<file path="config.mk">
export PLATFORM = asap7
export DESIGN_NAME = ddr_wr_ctrl
export DESIGN_NICKNAME = d
export VERILOG_FILES = /design/src/rtl/ddr_ctrl_pkg.sv /design/src/rtl/ddr_wr_ctrl.sv
export SDC_FILE = /design/constraint.sdc
export NUM_CORES = 1
export LEC_CHECK = 0
export ABC_CLOCK_PERIOD_IN_PS = 225
export BUFFER_PORTS_ARGS = -buffer_cell BUFx4_ASAP7_75t_R
export CORE_ASPECT_RATIO = 1.5
export CORE_MARGIN = 1
export CORE_UTILIZATION = 37
export CORNER = BC
export DETAILED_ROUTE_END_ITERATION = 10
export PLACE_DENSITY = 0.79
export SLEW_MARGIN = 20
export SYNTH_ARGS = -nofsm -noshare
export SYNTH_HDL_FRONTEND = slang
export SYNTH_SLANG_ARGS = --single-unit
</file>
<file path="constraint.sdc">
# times in ps, capacitances in fF
create_clock -name ui_clk -period 225 [get_ports ui_clk]
set_clock_uncertainty 5 [all_clocks]
set_input_delay 22.5 -clock ui_clk [delete_from_list [all_inputs] [get_ports ui_clk]]
set_output_delay 22.5 -clock ui_clk [all_outputs]
set_load 0.5 [all_outputs]
</file>
<file path="src/rtl/ddr_ctrl_pkg.sv">
// Shared definitions for the DDR write/read controllers: one-hot controller
// states, MIG command encodings and the beat-counter type.
package ddr_ctrl_pkg;

  typedef enum logic [3:0] {
    ST_IDLE  = 4'b0001,
    ST_REQ   = 4'b0010,
    ST_WRITE = 4'b0100,
    ST_DONE  = 4'b1000
  } ctrl_state_e;

  localparam logic [2:0] CMD_WR = 3'b000;
  localparam logic [2:0] CMD_RD = 3'b001;

  localparam int CNT_WIDTH = 8;
  typedef logic [CNT_WIDTH-1:0] beat_cnt_t;

endpackage

</file>
<file path="src/rtl/ddr_wr_ctrl.sv">
// Burst write controller: arbitrates for the MIG, then streams BURST_LEN data
// beats from a FWFT FIFO and issues one write command per beat behind its data.
module ddr_wr_ctrl
  import ddr_ctrl_pkg::*;
#(
  parameter int          BURST_LEN  = 64,
  parameter int          ADDR_WIDTH = 28,
  parameter int          DATA_WIDTH = 128,
  parameter int unsigned ADDR_STEP  = 8,
  parameter int unsigned ADDR_BASE  = 0,
  parameter int unsigned ADDR_MAX   = 2 ** 27
) (
  input  logic                    ui_clk,
  input  logic                    rst,
  input  logic                    init_calib_complete,
  output logic                    wr_req,
  input  logic                    wr_ack,
  output logic                    wr_done,
  input  logic                    fifo_empty,
  input  logic [9:0]              fifo_rd_count,
  input  logic [DATA_WIDTH-1:0]   fifo_dout,
  output logic                    fifo_rd_en,
  output logic [ADDR_WIDTH-1:0]   app_addr,
  output logic [2:0]              app_cmd,
  output logic                    app_en,
  input  logic                    app_rdy,
  output logic [DATA_WIDTH-1:0]   app_wdf_data,
  output logic                    app_wdf_wren,
  output logic                    app_wdf_end,
  output logic [DATA_WIDTH/8-1:0] app_wdf_mask,
  input  logic                    app_wdf_rdy
);

  localparam beat_cnt_t             BURST_CNT  = beat_cnt_t'(BURST_LEN);
  localparam logic [9:0]            COUNT_MIN  = 10'(BURST_LEN);
  localparam logic [ADDR_WIDTH:0]   STEP_EXT   = (ADDR_WIDTH + 1)'(ADDR_STEP);
  localparam logic [ADDR_WIDTH:0]   MAX_EXT    = (ADDR_WIDTH + 1)'(ADDR_MAX);
  localparam logic [ADDR_WIDTH-1:0] BASE_ADDR  = ADDR_WIDTH'(ADDR_BASE);

  ctrl_state_e             state;
  ctrl_state_e             state_next;
  beat_cnt_t               data_cnt;
  beat_cnt_t               cmd_cnt;
  logic                    burst_start;
  logic                    data_acc;
  logic                    cmd_acc;
  logic [ADDR_WIDTH:0]     addr_sum;
  logic [ADDR_WIDTH-1:0]   addr_next;

  // NOTE: sequential state uses non-blocking assignments so every register
  // samples the pre-edge values regardless of block ordering.
  always_ff @(posedge ui_clk) begin
    if (rst) state <= ST_IDLE;
    else     state <= state_next;
  end

  // NOTE: every output of this block gets a default first; a path that leaves
  // one unassigned would infer a latch.
  always_comb begin
    state_next   = state;
    wr_req       = 1'b0;
    wr_done      = 1'b0;
    app_en       = 1'b0;
    app_wdf_wren = 1'b0;
    burst_start  = 1'b0;
    unique case (state)
      ST_IDLE: begin
        if (init_calib_complete && (fifo_rd_count >= COUNT_MIN)) state_next = ST_REQ;
      end
      ST_REQ: begin
        wr_req = 1'b1;
        if (wr_ack) begin
          state_next  = ST_WRITE;
          burst_start = 1'b1;
        end
      end
      ST_WRITE: begin
        app_wdf_wren = (data_cnt < BURST_CNT) && !fifo_empty;
        // A command may only follow data that has already been accepted.
        app_en       = (cmd_cnt < BURST_CNT) && (cmd_cnt < data_cnt);
        if ((data_cnt == BURST_CNT) && (cmd_cnt == BURST_CNT)) state_next = ST_DONE;
      end
      ST_DONE: begin
        wr_done    = 1'b1;
        state_next = ST_IDLE;
      end
      default: state_next = ST_IDLE;
    endcase
    // Reset silences the handshakes in the same cycle it is asserted.
    if (rst) begin
      wr_req       = 1'b0;
      wr_done      = 1'b0;
      app_en       = 1'b0;
      app_wdf_wren = 1'b0;
      burst_start  = 1'b0;
    end
  end

  assign data_acc   = app_wdf_wren & app_wdf_rdy;
  assign cmd_acc    = app_en & app_rdy;
  assign fifo_rd_en = data_acc;

  always_ff @(posedge ui_clk) begin
    if (rst || burst_start) begin
      data_cnt <= '0;
      cmd_cnt  <= '0;
    end else begin
      if (data_acc) data_cnt <= data_cnt + beat_cnt_t'(1);
      if (cmd_acc)  cmd_cnt  <= cmd_cnt + beat_cnt_t'(1);
    end
  end

  // One extra bit keeps the wrap compare exact when ADDR_MAX fills ADDR_WIDTH.
  assign addr_sum  = {1'b0, app_addr} + STEP_EXT;
  assign addr_next = (addr_sum >= MAX_EXT) ? BASE_ADDR : addr_sum[ADDR_WIDTH-1:0];

  always_ff @(posedge ui_clk) begin
    if (rst)          app_addr <= BASE_ADDR;
    else if (cmd_acc) app_addr <= addr_next;
  end

  assign app_cmd      = CMD_WR;
  assign app_wdf_data = fifo_dout;
  assign app_wdf_end  = app_wdf_wren;
  assign app_wdf_mask = '0;

endmodule

</file>
==> flow_metrics.py, run 1 <==
metrics = {
    "synth": {
        "yosys.cell_types.count": 29,
        "synth_ff_type": "DFFHQNx1_ASAP7_75t_R",
        "synth_sequential_area_ratio_pct": 26.4,
        "synth_async_sr_flop_share_pct": 0,
        "synth_area_per_cell_um2": 0.104,
        "yosysWarningCount": 1,
        "seq_cells_post_synth": 44,
        "most_area_hungry_cell_type_in_the_yosys_netlist": "DFFHQNx1_ASAP7_75t_R",
        "synth_largest_type_area_fraction_pct": 26.4,
        "synth.area.top_cells": "DFFHQNx1_ASAP7_75t_R (26%), BUFx2_ASAP7_75t_R (25%), AND3x1_ASAP7_75t_R (6.3%), OR5x1_ASAP7_75t_R (4.8%), INVx1_ASAP7_75t_R (4.2%)",
        "synth_compound_area_share_pct": 12.3,
        "syn_inst": 468,
        "synthXorXnorAreaFrac_pct": 1.32,
        "synth_simple_gate_area_share_pct": 30.2,
        "post_synth_instance_area_um2": 48.6,
        "synth_adder_area_share_pct": 0,
        "synth_comb_area_leader": "simple AND/OR/NAND/NOR gates",
        "synth_most_common_cell": "BUFx2_ASAP7_75t_R",
        "synth_top_cells_by_count": "BUFx2_ASAP7_75t_R (166), INVx1_ASAP7_75t_R (47), DFFHQNx1_ASAP7_75t_R (44)",
    },
    "route": {
        "detail-route-antenna-nets": 0,
        "wl_um": 1030,
        "wl_m3_um": 489,
        "m2Wirelength_um": 315,
        "m4_wirelength_um": 107,
        "drt_iter0_drc": 87,
        "number_of_detailed_routing_iterations_run_before_antenna_repair": 3,
        "post_drt_via_cell_ratio": 6.82,
        "routed_wire_length_per_instance_um": 1.92,
        "post-route-drc-count": 0,
        "vias": 3656,
    },
    "min_path": {
        "hp-start": "wr_ack",
        "worst_hold_path.num_cells": 4,
        "worst_hold_endpoint": "state[1]$_SDFFE_PP0P_",
        "min_path_type": "input pin to flip-flop",
    },
    "critical_path": {
        "crit_required_ps": 261,
        "setup.worst_path.class": "flip-flop to flip-flop",
        "worst_r2r_startpoint": "app_addr[5]$_SDFFE_PP0P_",
        "r2r_setup_slack_ps": 0.8,
        "critPathCaptureType": "flip-flop",
        "critical-path-slowest-cell": "DFFHQNx1_ASAP7_75t_R",
        "worstRegToRegCells": 7,
        "timing.critical_path.mode_cell": "OR4x1_ASAP7_75t_R",
        "critical_path.startpoint": "app_addr[5]$_SDFFE_PP0P_",
        "worst_ep_arrival_time_ps": 260,
        "path_depth": 7,
        "regToRegEndpoint": "app_addr[3]$_SDFFE_PP0P_",
        "worst_setup_path_start_kind": "flip-flop",
        "worst_path_dominant_cell_family": "simple AND/OR/NAND/NOR gates",
        "slowest_delay_ps": 41,
        "path_max_fanout": 11,
        "crit_chain": "OR4x1 -> OR5x1 -> OR3x1 -> OR4x1 -> OA21x2 -> BUFx6f -> AND3x1",
        "worstPathBufferInverterCount": 1,
    },
    "sta": {
        "maxClockFrequency_mhz": 4460,
        "worst_slew_margin_pct": 80.0,
        "finalSetupTns_ps": 0,
        "worst_slack_ps": 0.809,
        "finalHoldViolCount": 0,
        "fin_crit_ps": 224,
        "grt_setup_unrepaired": "yes",
        "hold_worst_slack_ps": 9.23,
        "worst_slew_pin_slew_ps": 64.0,
        "final-setup-viol-count": 0,
        "period_share_pct": 99.6,
        "report.final.slew_viol_count": 0,
    },
    "die": {
        "floorplan.initialDensity_pct": 38.0,
        "std_cell_rows": 51,
        "fp.coreArea_um2": 128,
        "floorplan.die.width_um": 11.4,
        "die-area_um2": 182,
        "floorplan.die.height_um": 16.0,
        "top_level_ports": 326,
    },
    "clocking": {
        "clock_sinks": 44,
        "cts.htree.levels": 2,
        "clock_buffer_count_from_cts": 5,
        "clkSlewWorstSetupHoldPaths_ps": 20,
        "cts.path.max_buffers": 2,
        "clockRootBuffer": "BUFx4_ASAP7_75t_R",
        "clock_latency_ps": 44,
        "cts_tree": "built",
    },
    "global_route": {
        "grt_pass1_vias": 3520,
        "grt_max_degree": 15,
        "global_route_wire_length_before_repair_um": 1610,
        "grt_remaining_overflow": 0,
        "all_layer_global_routing_usage_pct": 6.79,
    },
    "final_layout": {
        "final_stage_net_count": 578,
        "area_growth_pct": 5.71,
        "drive_above_1_share_pct": 34.3,
        "antenna_fix_cells": 0,
    },
    "pwr": {
        "report.power.total_w": 0.000621,
        "power_per_cell_area_nw_per_um2": 12100,
        "power.leakage_nw": 37.0,
        "ir_drop_uv": 3770,
    },
    "place": {
        "place.gp.congestion": 0.547,
        "io_buffers": 40,
        "preCtsSetupSlack_ps": 2.25,
        "dp_hpwl_um": 784,
    },
    "run": {
        "maxCapViolations": 0,
    },
    "run_status": {
        "run_status": "finished, final reports clean",
    },
}
-- worst min-delay path, cell delays in order --
cell	delay [ps]
BUFx2_ASAP7_75t_R	10
BUFx4_ASAP7_75t_R	18
OAI21x1_ASAP7_75t_R	6
AND4x1_ASAP7_75t_R	13
-- timing repair --
action / 4_1_cts / 5_1_grt
setup buffers: 8 / 6
hold endpoints to repair: 2 / 0
hold buffers: 2 / 0
pin swaps: 5 / 7
endpoints found under the setup margin: 2 / 21
resized for setup: 11 / 6
gates cloned: 1 / 0
-- sequential cells by signal, summed over array words and instances (netlist names) --
| signal | cells |
|---|---|
| app_addr | 24 |
| cmd_cnt | 8 |
| data_cnt | 8 |
| state | 4 |
-- cell families after synthesis --
| group | Yosys count |
|---|---|
| XOR/XNOR | 4 |
| other | 1 |
| AND/OR/NAND/NOR | 150 |
| AO/OA/AOI/OAI | 54 |
| buffers and inverters | 215 |
| flip-flops | 44 |
-- cell usage in the layout (no fill, tap or decap), types with 13 or more instances in the layout --
master                count
AND3x1_ASAP7_75t_R       35
AO21x1_ASAP7_75t_R       22
BUFx3_ASAP7_75t_R        55
BUFx4_ASAP7_75t_R        44
DFFHQNx1_ASAP7_75t_R     42
INVx1_ASAP7_75t_R        45
NOR2x1_ASAP7_75t_R       13
OR3x1_ASAP7_75t_R        18
OR4x1_ASAP7_75t_R        17
OR5x1_ASAP7_75t_R        20
TIELOx1_ASAP7_75t_R      23
-- metal layers --
metal	share of wire, %	global-route usage, %
M2	31	12.4
M3	48	13.5
M4	10	2.18
M5	11	4.77
M6	0.49	0.589
M7	0	0
-- layout make-up --
cell class                 count  area [um^2]
fill                         620         76.6
multi-input combinational    208         21.4
inverter                      47         2.08
clock inverter                 1       0.0729
tie                           23         1.01
clock buffer                   7        0.816
tap                          102         2.97
sequential                    44         12.9
timing repair buffer         104         10.1
-- power breakdown --
part / internal (W) / total (W) / leakage (nW) / switching (W)
clock: 0.0000914 / 0.000192 / 0.701 / 0.000101
sequential: 0.000306 / 0.000312 / 7.32 / 0.00000589
combinational: 0.0000580 / 0.000117 / 29.0 / 0.0000588
-- metrics by stage --
stage	instances	util, %	area [um^2]
2_1_floorplan	490	-	49.5
3_3_place_gp	513	38.1	48.8
3_5_place_dp	513	38.1	48.8
4_1_cts	532	39.8	50.9
5_1_grt	536	40.1	51.3
6_report	536	40.1	51.3
-- worst max path at each step --
stage,to,slack [ps]
4_1_cts,app_en,-6
2_1_floorplan,app_addr[14]$_SDFFE_PP0P_,-13
3_3_place_gp,app_addr[20]$_SDFFE_PP0P_,3
6_report,app_addr[3]$_SDFFE_PP0P_,0.8
5_1_grt,app_addr[3]$_SDFFE_PP0P_,-3
3_5_place_dp,app_addr[21]$_SDFFE_PP0P_,2
Power figures use the tool's default switching activity.
==> run 2, diff against run 1 <==
- PLACE_DENSITY: 0.79 -> not set
- PLACE_DENSITY_LB_ADDON: not set -> 0.15
==> run 2 against run 1 <==
Effect of this change: power fell by 5.0%; routed wire length rose by 8.5%; global-route usage rose by 0.55 points; first-iteration DRC count rose by 4.6%; non-clock buffer count did not move; fmax fell by 0.15%; via count fell by 0.30%; sequential cell count did not move; worst hold slack got worse by 0.30 ps; final area fell by 0.54%; largest power group unchanged.
==> flow_metrics.py, run 2 (synthesis gave the netlist of run 1 again) <==
metrics = {
    "clocking": {
        "cts_tree": "built",
        "cts.htree.levels": 2,
        "clock_sinks": 44,
        "clockRootBuffer": "BUFx4_ASAP7_75t_R",
        "cts.path.max_buffers": 2,
        "clock_latency_ps": 45,
        "clock_buffer_count_from_cts": 5,
        "clkSlewWorstSetupHoldPaths_ps": 22,
    },
    "final_layout": {
        "registers.top_by_ff_count": "app_addr",
        "final_stage_net_count": 578,
        "final_design_area_no_fill_um2": 51.0,
        "largest_register_ffs": 24,
        "drive_above_1_share_pct": 34.3,
        "area_growth_pct": 5.14,
        "final_common_cell": "BUFx3_ASAP7_75t_R",
        "layout_top_registers": "app_addr x24, cmd_cnt x8, data_cnt x8",
        "filler_cell_count": 716,
        "antenna_fix_cells": 0,
        "most_frequent_cells_in_the_layout": "BUFx3_ASAP7_75t_R (54), INVx1_ASAP7_75t_R (45), DFFHQNx1_ASAP7_75t_R (41), BUFx4_ASAP7_75t_R (41), AND3x1_ASAP7_75t_R (35)",
    },
    "route": {
        "post_drt_via_cell_ratio": 6.83,
        "detail-route-antenna-nets": 0,
        "drt_iter0_drc": 91,
        "post-route-drc-count": 0,
        "wl_um": 1120,
        "number_of_detailed_routing_iterations_run_before_antenna_repair": 2,
        "vias": 3645,
        "routed_wire_length_per_instance_um": 2.09,
    },
    "min_path": {
        "min_path_type": "input pin to flip-flop",
    },
    "sta": {
        "worst_slew_margin_pct": 81.2,
        "worst_slew_pin_slew_ps": 60.1,
        "finalHoldViolCount": 0,
        "fin_crit_ps": 225,
        "hold_worst_slack_ps": 8.92,
        "final-setup-viol-count": 0,
        "report.final.slew_viol_count": 0,
        "period_share_pct": 99.8,
        "maxClockFrequency_mhz": 4450,
        "grt_setup_unrepaired": "yes",
    },
    "global_route": {
        "grt_remaining_overflow": 0,
        "grt_max_degree": 21,
        "grt_pass1_vias": 3443,
        "all_layer_global_routing_usage_pct": 7.34,
        "global_route_wire_length_before_repair_um": 1680,
    },
    "place": {
        "dp_hpwl_um": 855,
        "place.gp.congestion": 0.537,
        "io_buffers": 40,
        "postPlaceCellArea_um2": 49.0,
    },
    "critical_path": {
        "worst_setup_path_start_kind": "flip-flop",
        "path_max_fanout": 7,
        "worst_path_dominant_cell_family": "simple AND/OR/NAND/NOR gates",
        "setup.worst_path.class": "flip-flop to flip-flop",
        "critical-path-slowest-cell": "DFFHQNx1_ASAP7_75t_R",
        "worstPathBufferInverterCount": 1,
        "worst_ep_arrival_time_ps": 264,
        "critPathCaptureType": "flip-flop",
        "crit_chain": "OR4x1 -> OR5x1 -> OR3x1 -> OR4x1 -> OA21x2 -> BUFx6f -> AND3x1",
        "timing.critical_path.mode_cell": "OR4x1_ASAP7_75t_R",
        "slowest_delay_ps": 41,
        "crit_required_ps": 264,
    },
    "pwr": {
        "power.leakage_nw": 36.5,
        "power_per_cell_area_nw_per_um2": 11600,
        "ir_drop_uv": 3340,
    },
    "die": {
        "fp.coreArea_um2": 128,
        "floorplan.initialDensity_pct": 38.0,
        "floorplan.die.height_um": 16.0,
        "die-area_um2": 182,
        "std_cell_rows": 51,
        "floorplan.die.width_um": 11.4,
        "top_level_ports": 326,
    },
    "run_status": {
        "run_status": "finished, final reports clean",
    },
    "run": {
        "maxCapViolations": 0,
    },
}
run 2: routing by layer:
| metal | global-route usage, % | routed length, um |
|---|---|---|
| M2 | 12.8 | 344 |
| M4 | 2.39 | 96 |
| M6 | 0.552 | 5 |
| M5 | 5.30 | 124 |
| M3 | 15.1 | 544 |
| M7 | 0 | 0 |
run 2: path summary, 6_finish.rpt:
kind | startpoint | to | slack, ps | cells past startpoint
max | app_addr[12]$_SDFFE_PP0P_ | app_addr[21]$_SDFFE_PP0P_ | 0.5 | 7
min | wr_ack | state[1]$_SDFFE_PP0P_ | 9 | 4
max reg2reg | app_addr[12]$_SDFFE_PP0P_ | app_addr[21]$_SDFFE_PP0P_ | 0.5 | 7
min reg2reg | data_cnt[7]$_SDFFE_PP0P_ | data_cnt[7]$_SDFFE_PP0P_ | 35 | 1
run 2: per-stage QoR:
step                      worst slack (ps)  util, %  TNS, ps  instances  total power, W
final                                0.475     39.9        0        534        0.000590
after global routing                 -4.08     39.9    -57.7        534        0.000603
after CTS                             1.15     39.4        0        530        0.000583
after detailed placement             -8.90     38.3     -139        515        0.000421
after global placement               -7.99     38.3     -102        515        0.000421
after floorplan                      -12.5        -     -216        490        0.000449
run 2: report_power, final:
group          internal (W)  switching [W]  leakage [nW]
registers          0.000306     0.00000632          7.37
clock network     0.0000563       0.000103         0.429
logic             0.0000595      0.0000591          28.7
total              0.000422       0.000168          36.5
run 2: worst reg2reg max path, stage delays in order (launching register included):
cell                  delay, ps
DFFHQNx1_ASAP7_75t_R         41
OR4x1_ASAP7_75t_R            31
OR5x1_ASAP7_75t_R            38
OR3x1_ASAP7_75t_R            25
OR4x1_ASAP7_75t_R            27
OA21x2_ASAP7_75t_R           27
BUFx6f_ASAP7_75t_R           19
AND3x1_ASAP7_75t_R           12
run 2: timing repair:
action / in CTS / in global routing
endpoints found under the setup margin: 25 / 27
setup buffers: 9 / 4
gates resized for setup: 5 / 12
hold buffers: 2 / 0
hold endpoints to repair: 2 / 0
pin swaps: 7 / 5
run 2: area by class of cell:
cell class / count / area [um^2] / area share, %
multi-input combinational: 208 / 21.4 / 41.9
sequential: 44 / 12.9 / 25.2
timing repair buffer: 104 / 10.1 / 19.9
tap: 102 / 2.97 / 5.83
inverter: 47 / 2.08 / 4.08
tie: 23 / 1.01 / 1.97
clock buffer: 5 / 0.510 / 1.00
clock inverter: 1 / 0.0729 / 0.143
==> run 3, diff against run 2 <==
- BUFFER_PORTS_ARGS: -buffer_cell BUFx4_ASAP7_75t_R -> -buffer_cell BUFx2_ASAP7_75t_R
==> run 3 against run 2 <==
Effect of this change: the run now ends with negative setup slack unresolved; register-to-register slack barely moved; worst hold slack worse by 4.5 ps; fmax shrank 2.8%; via count fell by 1.2%.
==> flow_metrics.py, run 3 (synthesis gave the netlist of run 1 again) <==
metrics = {
    "run_status": {
        "run_status": "complete, but fails checks",
        "failing_checks": "negative setup slack",
    },
    "die": {
        "floorplan.initialDensity_pct": 38.0,
        "floorplan.die.height_um": 16.0,
        "std_cell_rows": 51,
        "fp.coreArea_um2": 128,
        "die-area_um2": 182,
        "top_level_ports": 326,
        "floorplan.die.width_um": 11.4,
    },
    "route": {
        "detail-route-antenna-nets": 0,
        "drt_iter0_drc": 65,
        "post-route-drc-count": 0,
        "wl_um": 1090,
        "vias": 3601,
        "routed_wire_length_per_instance_um": 2.04,
        "post_drt_via_cell_ratio": 6.76,
        "number_of_detailed_routing_iterations_run_before_antenna_repair": 3,
    },
    "sta": {
        "finalHoldViolCount": 0,
        "maxClockFrequency_mhz": 4330,
        "worst_slew_margin_pct": 84.4,
        "fin_crit_ps": 231,
        "report.final.slew_viol_count": 0,
        "worst_slack_ps": -6.03,
        "final-setup-viol-count": 1,
        "period_share_pct": 103,
        "hold_worst_slack_ps": 4.38,
        "finalSetupTns_ps": -6.03,
        "worst_slew_pin_slew_ps": 50.1,
        "grt_setup_unrepaired": "yes",
    },
    "final_layout": {
        "registers.top_by_ff_count": "app_addr",
        "antenna_fix_cells": 0,
        "most_frequent_cells_in_the_layout": "BUFx3_ASAP7_75t_R (52), INVx1_ASAP7_75t_R (44), DFFHQNx1_ASAP7_75t_R (43), BUFx2_ASAP7_75t_R (40), AND3x1_ASAP7_75t_R (35)",
        "filler_cell_count": 694,
        "final_stage_net_count": 575,
        "largest_register_ffs": 24,
        "area_growth_pct": 2.61,
        "final_common_cell": "BUFx3_ASAP7_75t_R",
        "drive_above_1_share_pct": 33.4,
        "layout_top_registers": "app_addr x24, cmd_cnt x8, data_cnt x8",
    },
    "pwr": {
        "power.leakage_nw": 34.6,
        "proportion_of_power_drawn_by_combinational_gates_pct": 18.5,
        "power.switching_w": 0.000170,
        "report.power.total_w": 0.000600,
        "switching_share_pct": 28.4,
        "clockPowerShare_pct": 29.6,
        "ir_drop_uv": 2960,
        "power.sequential.fraction_pct": 51.9,
        "power_per_cell_area_nw_per_um2": 12000,
        "p_int_w": 0.000429,
    },
    "place": {
        "dp_hpwl_um": 850,
        "io_buffers": 40,
        "place.gp.congestion": 0.515,
    },
    "clocking": {
        "cts.path.max_buffers": 2,
        "clockRootBuffer": "BUFx4_ASAP7_75t_R",
        "clock_latency_ps": 44,
        "cts_tree": "built",
        "cts.htree.levels": 2,
        "clock_buffer_count_from_cts": 5,
        "clock_sinks": 44,
        "clkSlewWorstSetupHoldPaths_ps": 22,
    },
    "global_route": {
        "global_route_wire_length_before_repair_um": 1640,
        "grt_pass1_vias": 3384,
        "grt_remaining_overflow": 0,
        "grt_max_degree": 19,
        "all_layer_global_routing_usage_pct": 7.12,
    },
    "critical_path": {
        "setup.worst_path.class": "flip-flop to primary output",
        "path_max_fanout": 5,
        "crit_required_ps": 198,
        "worst_ep_arrival_time_ps": 204,
        "worst_setup_path_start_kind": "flip-flop",
        "worstRegToRegCells": 7,
        "critPathCaptureType": "primary output",
    },
    "run": {
        "maxCapViolations": 0,
    },
    "min_path": {
        "min_path_type": "input pin to flip-flop",
        "worst_hold_path.num_cells": 3,
    },
}
==> run 3: per-layer routing <==
metal	wire (um)	vias to the layer above	track usage, %
M7	0	-	0
M2	343	1814	12.7
M3	526	176	14.4
M1	-	1347	-
M4	95	232	2.34
M6	6	0	0.552
M5	118	32	5.04
==> run 3: final timing paths <==
| check | from | end | slack (ps) |
|---|---|---|---|
| max | cmd_cnt[2]$_SDFFE_PP0P_ | app_en | -6 |
| min | init_calib_complete | state[1]$_SDFFE_PP0P_ | 4 |
| max reg2reg | app_addr[11]$_SDFFE_PP0P_ | app_addr[20]$_SDFFE_PP0P_ | 0.3 |
| min reg2reg | data_cnt[7]$_SDFFE_PP0P_ | data_cnt[7]$_SDFFE_PP0P_ | 35 |
==> run 3: cell type report <==
cell class / instances / area (um^2) / share of cell area [%]
tap: 102 / 2.97 / 5.97
clock inverter: 2 / 0.175 / 0.351
clock buffer: 6 / 0.627 / 1.26
inverter: 47 / 2.10 / 4.21
multi-input combinational: 208 / 21.3 / 42.8
sequential: 44 / 12.8 / 25.8
tie: 23 / 1.01 / 2.02
timing repair buffer: 101 / 8.78 / 17.6
==> run 3: critical path: stages, from the launching register on <==
cell and delay [ps]:
DFFHQNx2_ASAP7_75t_R 52, XOR2x2_ASAP7_75t_R 22, AO221x1_ASAP7_75t_R 24, AO21x2_ASAP7_75t_R 21
BUFx6f_ASAP7_75t_R 13, AND2x4_ASAP7_75t_R 13, BUFx3_ASAP7_75t_R 11
==> run 3: metrics by stage <==
step / utilization (%) / instances / instance area (um^2) / worst slack, ps
2_1_floorplan: - / 490 / 49.5 / -12.5
3_3_place_gp: 37.5 / 516 / 47.9 / 0.725
3_5_place_dp: 37.5 / 516 / 47.9 / -0.656
4_1_cts: 38.7 / 532 / 49.6 / -6.15
5_1_grt: 39.0 / 533 / 49.8 / -12.5
6_report: 39.0 / 533 / 49.8 / -6.03
==> run 3: power by group through the flow <==
stage / Clock [W] / Combinational, W / Sequential, W
after global placement: 0 / 0.0000987 / 0.000323
after floorplan: 0 / 0.000123 / 0.000326
after global routing: 0.000190 / 0.000116 / 0.000312
final: 0.000177 / 0.000111 / 0.000311
after CTS: 0.000182 / 0.000109 / 0.000311
after detailed placement: 0 / 0.0000988 / 0.000323
==> run 3: what timing repair did <==
action / CTS / global route
setup buffers: 6 / 0
gates resized for setup: 6 / 7
hold buffers: 2 / 0
hold endpoints to repair: 2 / 0
gates cloned: 0 / 1
endpoints found under the setup margin: 2 / 27
pin swaps: 4 / 4
